### src/rtl/psum_pkg.sv
// psum_pkg: shared types and constants for the partial-sum accumulator.
// Optional feature macro: PSUM_SAT_EN (signed-saturating adds, sat_flag port).
package psum_pkg;

    localparam int DATA_BITWIDTH = 16;
    localparam int CNT_BITWIDTH  = 8;

    // Saturation limits for the signed result
    localparam logic [DATA_BITWIDTH-1:0] SAT_MAX =
        {1'b0, {(DATA_BITWIDTH-1){1'b1}}};
    localparam logic [DATA_BITWIDTH-1:0] SAT_MIN =
        {1'b1, {(DATA_BITWIDTH-1){1'b0}}};

    typedef enum logic [1:0] {
        IDLE = 2'd0,
        ACC  = 2'd1,
        HOLD = 2'd2
    } state_t;

endpackage

### src/rtl/psum_acc_adder2.sv
// adder2: plain two-input wrapping adder shared by the accumulator.
// Overflow handling lives in the caller.
module adder2 #(
    parameter int W = 16
) (
    input  logic [W-1:0] left,
    input  logic [W-1:0] right,
    output logic [W-1:0] sum
);

    // Modulo-2^W sum
    always_comb begin
        sum = left + right;
    end

endmodule

### src/rtl/psum_acc.sv
// psum_acc: reduces every cfg_len accepted beats into one result, valid/ready on both sides.
// Optional feature macro: PSUM_SAT_EN (signed saturation plus sat_flag output).
module psum_acc
    import psum_pkg::*;
#(
    parameter int DATA_BITWIDTH = psum_pkg::DATA_BITWIDTH,
    parameter int CNT_BITWIDTH  = psum_pkg::CNT_BITWIDTH
) (
    input  logic                     clk,
    input  logic                     rst_n,
    input  logic [CNT_BITWIDTH-1:0]  cfg_len,
    input  logic                     in_valid,
    output logic                     in_ready,
    input  logic [DATA_BITWIDTH-1:0] in_data,
    output logic                     out_valid,
    input  logic                     out_ready,
    output logic [DATA_BITWIDTH-1:0] out_data,
    output logic                     busy
`ifdef PSUM_SAT_EN
    ,
    output logic                     sat_flag
`endif
);

    state_t                    state_q, state_d;
    logic [DATA_BITWIDTH-1:0]  acc_q, acc_d;
    logic [CNT_BITWIDTH-1:0]   cnt_q, cnt_d;
    logic [CNT_BITWIDTH-1:0]   len_q, len_d;
    logic [DATA_BITWIDTH-1:0]  sum_raw;
    logic [DATA_BITWIDTH-1:0]  acc_sum;
    logic [CNT_BITWIDTH-1:0]   cnt_inc;
    logic [CNT_BITWIDTH-1:0]   len_eff;
    logic                      accept;

    adder2 #(
        .W(DATA_BITWIDTH)
    ) u_adder2 (
        .left (acc_q),
        .right(in_data),
        .sum  (sum_raw)
    );

`ifdef PSUM_SAT_EN
    logic sat_q, sat_d;
    logic ovf;

    // Signed overflow: equal operand signs, result sign differs
    always_comb begin
        ovf = (acc_q[DATA_BITWIDTH-1] == in_data[DATA_BITWIDTH-1]) &&
              (sum_raw[DATA_BITWIDTH-1] != acc_q[DATA_BITWIDTH-1]);
        if (ovf) begin
            acc_sum = acc_q[DATA_BITWIDTH-1] ? SAT_MIN : SAT_MAX;
        end else begin
            acc_sum = sum_raw;
        end
    end
`else
    // Wrap-around accumulation straight from the adder
    always_comb begin
        acc_sum = sum_raw;
    end
`endif

    // Handshake decode from registered state only
    always_comb begin
        in_ready  = (state_q != HOLD);
        out_valid = (state_q == HOLD);
        out_data  = acc_q;
        busy      = (state_q != IDLE);
        accept    = in_valid && in_ready;
        cnt_inc   = cnt_q + CNT_BITWIDTH'(1);
        len_eff   = (cfg_len == '0) ? CNT_BITWIDTH'(1) : cfg_len;
    end

`ifdef PSUM_SAT_EN
    // Sticky saturation indicator is only exposed with the result
    always_comb begin
        sat_flag = (state_q == HOLD) && sat_q;
    end
`endif

    // Next-state for group sequencing and accumulation
    always_comb begin
        state_d = state_q;
        acc_d   = acc_q;
        cnt_d   = cnt_q;
        len_d   = len_q;
`ifdef PSUM_SAT_EN
        sat_d   = sat_q;
`endif
        unique case (state_q)
            IDLE: begin
                if (accept) begin
                    acc_d = in_data;
                    cnt_d = CNT_BITWIDTH'(1);
                    len_d = len_eff;
`ifdef PSUM_SAT_EN
                    sat_d = 1'b0;
`endif
                    if (len_eff == CNT_BITWIDTH'(1)) begin
                        state_d = HOLD;
                    end else begin
                        state_d = ACC;
                    end
                end
            end
            ACC: begin
                if (accept) begin
                    acc_d = acc_sum;
                    cnt_d = cnt_inc;
`ifdef PSUM_SAT_EN
                    sat_d = sat_q || ovf;
`endif
                    if (cnt_inc == len_q) begin
                        state_d = HOLD;
                    end
                end
            end
            HOLD: begin
                if (out_ready) begin
                    state_d = IDLE;
                end
            end
            default: begin
                state_d = IDLE;
            end
        endcase
    end

    // State registers; reset drops any partial group
    always_ff @(posedge clk or negedge rst_n) begin
        if (!rst_n) begin
            state_q <= IDLE;
            acc_q   <= '0;
            cnt_q   <= '0;
            len_q   <= CNT_BITWIDTH'(1);
        end else begin
            state_q <= state_d;
            acc_q   <= acc_d;
            cnt_q   <= cnt_d;
            len_q   <= len_d;
        end
    end

`ifdef PSUM_SAT_EN
    // Sticky saturation register
    always_ff @(posedge clk or negedge rst_n) begin
        if (!rst_n) begin
            sat_q <= 1'b0;
        end else begin
            sat_q <= sat_d;
        end
    end
`endif

endmodule

### config.mk
export PLATFORM = asap7
export DESIGN_NAME = psum_acc
export DESIGN_NICKNAME = d
export VERILOG_FILES = /design/src/rtl/psum_pkg.sv /design/src/rtl/psum_acc_adder2.sv /design/src/rtl/psum_acc.sv
export SDC_FILE = /design/constraint.sdc
export NUM_CORES = 1
export LEC_CHECK = 0
export BUFFER_PORTS_ARGS = -buffer_cell BUFx3_ASAP7_75t_R
export CORE_UTILIZATION = 47
export CORNER = BC
export CTS_CLUSTER_DIAMETER = 10
export DETAILED_ROUTE_END_ITERATION = 6
export PLACE_DENSITY = 0.69
export RECOVER_POWER = 50
export SYNTH_ARGS = -nofsm -noshare
export SYNTH_HDL_FRONTEND = slang
export SYNTH_SLANG_ARGS = --single-unit
### constraint.sdc
# times in ps, capacitances in fF
create_clock -name clk -period 310 [get_ports clk]
set_input_delay 31 -clock clk [delete_from_list [all_inputs] [get_ports clk]]
set_output_delay 31 -clock clk [all_outputs]
set_load 2 [all_outputs]
==> impl_metrics.tcl, run 1 <==
set metrics [dict create \
    maxCapViolCount 0 \
    whs_path_depth 2 \
    p_per_area_mw_per_mm2 28500 \
    worstRegToRegCells 11 \
    clock_power_share_pct 6.8 \
    peakVddDrop_mv 6.45 \
    synth_seq_area_share_pct 28.0 \
    yosys.area.top_type "DFFASRHQNx1" \
    cts_root_buffer "BUFx2" \
    wl_m4_microns 91 \
    wl_m3_microns 487 \
    crit_start "out_data[0]" \
    cts_buffers 5 \
    worst_slew_pin_slew_ps 126 \
    syn_to_final_growth_pct 15.7 \
    die_w_microns 11.9 \
    clk_pin_slew_ps 27 \
    finalHoldViolCount 0 \
    rsz0062_at_grt "false" \
    slowest_delay_ps 46 \
    initial_utilization_pct 48.1 \
    clock-sinks 34 \
    drt_wl_total_microns 984 \
    grt.overflow.total 0 \
    seqPwrFrac_pct 25.2 \
    timing.final.crit_share_pct 95.1 \
    min_path_type "input pin to register" \
    startpoint_type "register" \
    drt_first_pass_iters 3 \
    cts_resized 0 \
    ys_ff_latch 34 \
    grt_pass1_wl_microns 1570 \
    core_sq_um 95.5 \
    fillers 570 \
    highest_layer "M5" \
    post-route-drc-count 0 \
    synth.distinct_cells 45 \
    critical_path_class "register to register" \
    path_cells "INVx1 > AND2x2 > FAx1 > INVx1 > MAJx2 > OA211x2 > OR2x2 > AO21x1 > OR4x1 > OA211x2 > OA22x2" \
    ys.flop_type "DFFASRHQNx1" \
    cp.required_ps 347 \
    pwr-share-comb_pct 68.0 \
    reg2reg_to "out_data[10]" \
    worst_ep_arrival_time_ps 332 \
    vias 3645 \
    ant_nets 0 \
    final.min_clock_period_ps 295 \
    drt-m2-wl_microns 377 \
    yosysWarnings 1 \
    synth.area.top_cells "DFFASRHQNx1, XNOR2x2, AO21x1" \
    ctsHtreeMaxLevel 2 \
    final.setup.tns_ps 0 \
    async_flop_share_pct 100 \
    synth_top_area_share_pct 28.0 \
    cellLeakagePower_nw 28.9 \
    dpl.hpwl_microns 737 \
    syn_area_sq_um 46.0 \
    netSwitchingPower_w 0.000663 \
    rows 36 \
    yosysMostFrequentCell "AO21x1" \
    clk_latency_ps 40 \
    setup_viol 0 \
    crit_path_end_kind "register" \
    postSynthAreaPerCell_sq_um 0.128 \
    die_y_microns 11.9 \
    grt_pass1_vias 3406 \
    swShare_pct 43.8 \
    crit_path_top_delay_cell "DFFASRHQNx1" \
    clock-skew-final_ps 3.64 \
    setup.worst_path.end "out_data[10]" \
    cts_tree "done" \
    slew-limit-headroom_pct 60.7 \
    crit_fanout 6 \
    grt_max_degree 35 \
    final_area_sq_um 53.2 \
    nNetsFinal 464 \
    r2r_slack_ps 15 \
    routedWlPerCell_microns 1.94 \
    io_pins 47 \
    cts_setup_buffers 0 \
    holdBufCountCts 1 \
    intPower_w 0.000853 \
    gp_routability_congestion 0.548 \
    fmax_mhz 3390 \
    synthTopCellsByCount "AO21x1, DFFASRHQNx1, INVx1, NAND2x1, XNOR2x2" \
    io_buffers 46 \
    die_area_sq_um 141 \
    finalHoldWorstSlack_ps 2.00 \
    track_usage_pct 8.65 \
    vias_per_cell 7.18 \
    place_area_sq_um 52.2 \
    synth_cells 359 \
    drv_slew 0 \
    cts_buffer_depth 2 \
    timing.rr.start "out_data[0]" \
    drt-initial-drc-count 108 \
    diodes 0 \
    drive_gt1_share_pct 36.7 \
    status "finished, final reports clean" \
]
==> state kept, by name, summed over array words and instances, names as in the netlist <==
signal    count
len_q         8
cnt_q         8
out_data     16
state_q       2
==> power by group through the flow <==
stage | clock, W | sequential (W) | combinational (W)
2_1_floorplan | 0 | 0.000363 | 0.000906
3_5_place_dp | 0 | 0.000390 | 0.00103
5_1_grt | 0.000109 | 0.000389 | 0.00107
6_report | 0.000103 | 0.000382 | 0.00103
3_3_place_gp | 0 | 0.000389 | 0.00102
4_1_cts | 0.000104 | 0.000385 | 0.00104
==> worst max-delay path: cells and delay by family, from the launching register on <==
kind	cells	cell delay (ps)
AO/OA/AOI/OAI	4	95
adder cells (fa/ha/maj)	2	48
flip-flops	1	46
buffers and inverters	2	32
AND/OR/NAND/NOR	3	70
==> area by class of cell <==
cell class	instances	area (sq um)	share of cell area, %
multi-input combinational	267	29.6	55.7
tie	34	1.49	2.80
inverter	35	1.55	2.91
clock inverter	2	0.146	0.274
clock buffer	6	0.539	1.01
tap	72	2.10	3.95
sequential	34	12.9	24.2
timing repair buffer	58	4.87	9.16
==> stage by stage <==
stage	setup WS (ps)	util [%]	cells	power [W]
floorplan	32.3	-	392	0.00127
CTS	21.4	55.4	502	0.00152
finish	15.1	55.7	508	0.00152
detailed placement	24.4	54.6	493	0.00142
global route	6.94	55.7	508	0.00157
global placement	27.8	54.6	493	0.00141
==> layer usage <==
layer,track usage [%],up-vias
M1,-,1403
M2,20.2,2024
M3,17.7,188
M4,2.17,30
M5,2.16,0
M6,0,0
M7,0,-
==> cells in the final DEF, fill, tap and decap left out, drive strengths merged, types with 8 or more instances in the layout <==
cell | synthesis | layout
BUF | 22 | 64
INV | 35 | 37
AO21 | 36 | 36
DFFASRHQN | 34 | 34
TIEHI | 1 | 34
NAND2 | 24 | 24
XNOR2 | 24 | 24
OR3 | 17 | 17
AND2 | 16 | 16
OA211 | 16 | 16
OA21 | 15 | 15
AND3 | 14 | 14
NOR2 | 14 | 14
OAI21 | 13 | 13
AO32 | 11 | 11
OR4 | 8 | 8
==> how the worst min path moves through the flow <==
stage / slack, ps / start / endpoint
2_1_floorplan: 5 / rst_n / len_q[0]
3_3_place_gp: 42 / len_q[0] / len_q[0]
3_5_place_dp: 42 / len_q[0] / len_q[0]
4_1_cts: 0.05 / cfg_len[3] / len_q[3]
5_1_grt: 0.09 / cfg_len[5] / len_q[5]
6_report: 2 / cfg_len[5] / len_q[5]
==> cells by family (layout without fill, tap and decap cells) <==
logic type | Yosys count | in the layout | synth area share [%]
AO/OA/AOI/OAI | 121 | 121 | 30.3
buffers and inverters | 57 | 101 | 7.42
flip-flops | 34 | 34 | 28.0
XOR/XNOR | 26 | 26 | 9.14
AND/OR/NAND/NOR | 112 | 112 | 22.6
other | 1 | 34 | 0.0952
adder cells (fa/ha/maj) | 8 | 8 | 2.44
Power figures use the tool's default switching activity.
==> inputs of run 2 (changes only) <==
Settings changed: CORE_MARGIN set to 3.
==> run 2 against run 1 <==
Against the previous run: power is 0.35% lower; maximum frequency is 0.29% lower; combinational power hardly changed; non-clock buffer count is 3 lower; hold slack worse by 0.31 ps; sequential share of layout area is 0.17 points higher; clock skew is 0.47 ps lower; setup slack worse by 0.84 ps; die area is 79% higher; register-to-register slack hardly changed; highest routed layer unchanged.
==> impl_metrics.tcl, run 2 (synthesis results as in run 1) <==
set metrics [dict create \
    cts_buffer_depth 2 \
    track_usage_pct 5.14 \
    dpl.hpwl_microns 832 \
    drive_gt1_share_pct 36.1 \
    intPower_w 0.000847 \
    cts_resized 0 \
    cts_root_buffer "BUFx2" \
    seqPwrFrac_pct 25.7 \
    drv_slew 0 \
    cts_tree "done" \
    gp_routability_congestion 0.552 \
    crit_fanout 6 \
    swShare_pct 43.9 \
    diodes 0 \
    routedWlPerCell_microns 2.17 \
    final.setup.tns_ps 0 \
    setup_viol 0 \
    io_pins 47 \
    netSwitchingPower_w 0.000663 \
    startpoint_type "register" \
    worst_ep_arrival_time_ps 332 \
    grt_pass1_wl_microns 1700 \
    die_y_microns 15.9 \
    post-route-drc-count 0 \
    clock-skew-final_ps 3.17 \
    grt_pass1_vias 3407 \
    grt.overflow.total 0 \
    finalHoldViolCount 0 \
    peakVddDrop_mv 6.35 \
    vias_per_cell 7.30 \
    timing.final.crit_share_pct 95.4 \
    ant_nets 0 \
    crit_path_end_kind "register" \
    final_common_cell "BUFx3" \
    drt_wl_total_microns 1090 \
    grt_max_degree 35 \
    holdBufCountCts 1 \
    mostFrequentLayoutCells "BUFx3, AO21x1, INVx1, DFFASRHQNx1, TIEHIx1" \
    die_w_microns 15.9 \
    syn_to_final_growth_pct 14.9 \
    slew-limit-headroom_pct 58.7 \
    wl_m4_microns 123 \
    initial_utilization_pct 49.5 \
    cp.required_ps 347 \
    rows 35 \
    clock-sinks 34 \
    drt-m2-wl_microns 404 \
    critical_path_class "register to register" \
    wl_m3_microns 508 \
    vias 3663 \
    fmax_mhz 3380 \
    drt-initial-drc-count 113 \
    min_path_type "input pin to register" \
    drt_first_pass_iters 3 \
    fillers 548 \
    worst_slew_pin_slew_ps 132 \
    status "finished, final reports clean" \
    core_sq_um 92.9 \
    clk_pin_slew_ps 25 \
    cts_setup_buffers 0 \
    ctsHtreeMaxLevel 2 \
    p_per_area_mw_per_mm2 28600 \
    final_area_sq_um 52.8 \
    final.min_clock_period_ps 296 \
    nNetsFinal 461 \
    io_buffers 46 \
    place_area_sq_um 52.0 \
    clk_latency_ps 39 \
    maxCapViolCount 0 \
    clock_power_share_pct 6.5 \
    largest_register_ffs 16 \
    pwr-share-comb_pct 67.8 \
    die_area_sq_um 252 \
    cellLeakagePower_nw 28.6 \
    cts_buffers 5 \
    rsz0062_at_grt "false" \
]
==> run 2: power by group through the flow <==
stage	sequential [W]	clock [W]	combinational, W
2_1_floorplan	0.000363	0	0.000906
3_3_place_gp	0.000394	0	0.00102
3_5_place_dp	0.000396	0	0.00103
4_1_cts	0.000391	0.0000988	0.00103
5_1_grt	0.000395	0.000104	0.00107
6_report	0.000388	0.0000984	0.00102
==> run 2: final cells by class <==
class,count,area [sq um],area share [%]
Clock buffer,6,0.539,1.02
Clock inverter,1,0.0729,0.138
Inverter,35,1.55,2.93
Multi-Input combinational cell,267,29.6,56.1
Sequential cell,34,12.9,24.4
Tap cell,70,2.04,3.86
Tie cell,34,1.49,2.82
Timing Repair Buffer,55,4.64,8.78
==> run 2: metal layers <==
metal  part of all wire [%]  global-route usage [%]  vias up
M2                       37                    11.5     2013
M7                        0                       0        -
M5                      4.8                    1.64        0
M6                        0                       0        0
M1                        -                       -     1397
M3                       47                    9.93      220
M4                       11                    1.98       33
==> run 2: final timing paths <==
kind,start,end,cells after the start,slack [ps]
min in group asynchronous,rst_n,out_data[12],2,15
setup / recovery,out_data[0],out_data[10],11,14
max in group asynchronous,rst_n,len_q[0],2,239
hold reg to reg,len_q[0],len_q[0],1,42
setup reg to reg,out_data[0],out_data[10],11,14
hold / removal,cfg_len[3],len_q[3],2,2
==> run 2: critical path, cell delays in order, from the launching register on <==
cell,delay (ps)
DFFASRHQNx1,47
INVx1,15
AND2x2,20
FAx1,22
INVx1,18
MAJx2,26
OA211x2,27
OR2x2,23
AO21x1,22
OR4x1,26
OA211x2,27
OA22x2,19
==> run 2: metrics by stage <==
step / utilization (%) / cells / hold slack (ps) / setup WS, ps / total power [W]
after detailed placement: 56.0 / 490 / 41.5 / 22.4 / 0.00143
after global routing: 56.9 / 502 / 0.136 / 4.52 / 0.00157
after floorplan: - / 392 / 5.21 / 32.3 / 0.00127
final: 56.9 / 502 / 1.69 / 14.3 / 0.00151
after CTS: 56.8 / 498 / 1.29 / 19.1 / 0.00152
after global placement: 56.0 / 490 / 41.1 / 27.7 / 0.00141
==> inputs of run 3 (changes only) <==
Settings changed: ABC_AREA set to 1.
==> run 3 against run 2 <==
Against the previous run: register-to-register slack better by 71 ps; clock power down 1%; cell area up 11%; hold slack better by 0.82 ps; global-route usage down 0.25 points; non-clock buffer count up 3; count of clock-buffer cells in the layout unchanged; synthesized cell count up 15%; setup slack better by 71 ps; critical endpoint is now state_q[0].
==> impl_metrics.tcl, run 3 <==
set metrics [dict create \
    cts_tree "done" \
    nNetsFinal 532 \
    slowest_delay_ps 62 \
    clk_latency_ps 40 \
    drt_wl_total_microns 1050 \
    initial_utilization_pct 48.8 \
    syn_area_sq_um 50.0 \
    min_path_type "input pin to register" \
    post-route-drc-count 0 \
    clk_pin_slew_ps 25 \
    grt_util_m4_pct 2.27 \
    clock-skew-final_ps 3.03 \
    ys_ff_latch 34 \
    cts_setup_buffers 0 \
    clock_power_share_pct 5.9 \
    p_per_area_mw_per_mm2 28200 \
    grt.overflow.total 0 \
    crit_fanout 5 \
    peakVddDrop_mv 7.08 \
    ys.flop_type "DFFASRHQNx1" \
    cts_buffers 5 \
    final.setup.tns_ps 0 \
    fmax_mhz 4450 \
    diodes 0 \
    holdBufCountCts 1 \
    core_sq_um 102 \
    final.min_clock_period_ps 224 \
    synth_cells 413 \
    cts_buffer_depth 2 \
    routedWlPerCell_microns 1.82 \
    seqCellArea_sq_um 12.9 \
    synthTopCellsByCount "INVx1, NOR2x1, OAI21x1, NAND2x1, DFFASRHQNx1" \
    setup_viol 0 \
    crit_family "simple AND/OR/NAND/NOR gates" \
    power_w 0.00165 \
    crit_path_end_kind "register" \
    utilization_pct 57.0 \
    cts_resized 0 \
    async_flop_share_pct 100 \
    die_w_microns 16.3 \
    fillers 599 \
    dp_worst_setup_slack_ps 88.9 \
    startpoint_type "register" \
    clock-sinks 34 \
    critical_path_class "register to register" \
    swShare_pct 49.7 \
    seqPwrFrac_pct 22.4 \
    multi_input_area_sq_um 32.6 \
    cts_root_buffer "BUFx2" \
    synth_top_area_share_pct 25.8 \
    fin_cells 577 \
    final_common_cell "INVx1" \
    postSynthAreaPerCell_sq_um 0.121 \
    vias_per_cell 6.22 \
    gr-usage-m3_pct 8.37 \
    synth.area.top_cells "DFFASRHQNx1, OAI21x1, NOR2x1" \
    gp_routability_congestion 0.562 \
    io_buffers 46 \
    busiest_layer "M2" \
    die_area_sq_um 266 \
    largest_register_ffs 16 \
    io_pins 47 \
    cp.required_ps 337 \
    yosysWarnings 1 \
    track_usage_pct 4.90 \
    rows 37 \
    synth_seq_area_share_pct 25.8 \
    drt_first_pass_iters 2 \
    path_buf_inv 0 \
    drv_slew 0 \
    ant_nets 0 \
    intPower_w 0.000828 \
    ctsHtreeMaxLevel 2 \
    crit_path_top_delay_cell "DFFASRHQNx1" \
    die_y_microns 16.3 \
    drt-initial-drc-count 51 \
    place_inst 562 \
    grt_max_degree 35 \
    vias 3588 \
    slew-limit-headroom_pct 59.1 \
    maxCapViolCount 0 \
    synth.distinct_cells 33 \
    rsz0062_at_grt "false" \
    status "finished, final reports clean" \
    mostFrequentLayoutCells "INVx1, NOR2x1, BUFx3" \
    yosysMostFrequentCell "INVx1" \
    path_cells "NOR2x2 > NAND2x2 > XOR2x2 > XNOR2x2 > NAND2x1 > NOR2x1 > NAND2x1 > AOI21x1 > AOI21x1" \
    setup_ws_ps 85.5 \
    finalHoldViolCount 0 \
    dpl.hpwl_microns 866 \
    grt_use_m2_pct 11.3 \
    worst_slew_pin_slew_ps 131 \
    cellLeakagePower_nw 31.2 \
    netSwitchingPower_w 0.000818 \
    drive_gt1_share_pct 28.6 \
    timing.final.crit_share_pct 72.4 \
    grt_pass1_vias 3400 \
    yosys.area.top_type "DFFASRHQNx1" \
    worst_ep_arrival_time_ps 251 \
    syn_to_final_growth_pct 16.9 \
    pwr-share-comb_pct 71.7 \
    grt_pass1_wl_microns 1690 \
]
-- run 3: cell types whose count changed in the layout (fill, tap and decap cells not counted), sizes merged, moves of 9 or more --
cell / change
OA211: -16
AO21: -18
AND3: -9
OR3: -17
OAI21: +28
INV: +50
XOR2: +15
NAND2: +25
AOI21: +25
NOR2: +46
-- run 3: per-stage QoR --
step / hold slack [ps] / cell area [sq um]
6_report: 2.51 / 58.4
4_1_cts: 0.994 / 58.1
5_1_grt: 1.14 / 58.4
3_3_place_gp: 42.4 / 57.4
2_1_floorplan: 5.21 / 51.4
3_5_place_dp: 41.5 / 57.4
-- run 3: worst paths after layout --
kind / to / start / slack, ps / cells after the start
setup / recovery: state_q[0] / cnt_q[0] / 86 / 9
hold / removal: len_q[0] / cfg_len[0] / 3 / 3
setup reg to reg: state_q[0] / cnt_q[0] / 86 / 9
hold reg to reg: len_q[0] / len_q[0] / 42 / 1
max in group asynchronous: len_q[0] / rst_n / 235 / 2
min in group asynchronous: len_q[7] / rst_n / 17 / 2
-- run 3: per-layer routing --
| layer | vias to the layer above | part of all wire (%) | wire (microns) |
|---|---|---|---|
| M3 | 173 | 42 | 446 |
| M4 | 38 | 11 | 120 |
| M5 | 0 | 6.1 | 64 |
| M2 | 1944 | 40 | 418 |
| M6 | 0 | 0 | 0 |
| M1 | 1433 | - | - |
| M7 | - | 0 | 0 |
-- run 3: worst min-delay path, stage by stage --
cell and delay [ps]:
BUFx3 10, NOR2x1 7, AOI22x1 7
-- run 3: cell type report --
class / count / share of cell area, %
inverter: 85 / 6.62
multi-input combinational: 285 / 55.7
clock inverter: 1 / 0.125
sequential: 34 / 22.1
tap: 74 / 3.69
timing repair buffer: 58 / 8.29
clock buffer: 6 / 0.924
tie: 34 / 2.55
-- run 3: power groups by stage --
| stage | clock (W) | combinational, W | sequential [W] |
|---|---|---|---|
| 6_report | 0.0000971 | 0.00118 | 0.000369 |
| 4_1_cts | 0.0000989 | 0.00119 | 0.000372 |
| 5_1_grt | 0.000104 | 0.00124 | 0.000377 |
| 2_1_floorplan | 0 | 0.00103 | 0.000357 |
| 3_5_place_dp | 0 | 0.00119 | 0.000377 |
| 3_3_place_gp | 0 | 0.00118 | 0.000374 |
-- run 3: kinds of logic (layout without fill, tap and decap cells) --
kind of cell	after synthesis	count (layout)	synth area share, %
XOR/XNOR	34	34	11.0
buffers and inverters	93	150	8.98
other	1	34	0.0875
adder cells (fa/ha/maj)	2	2	0.671
AO/OA/AOI/OAI	113	113	25.7
flip-flops	34	34	25.8
AND/OR/NAND/NOR	136	136	27.7
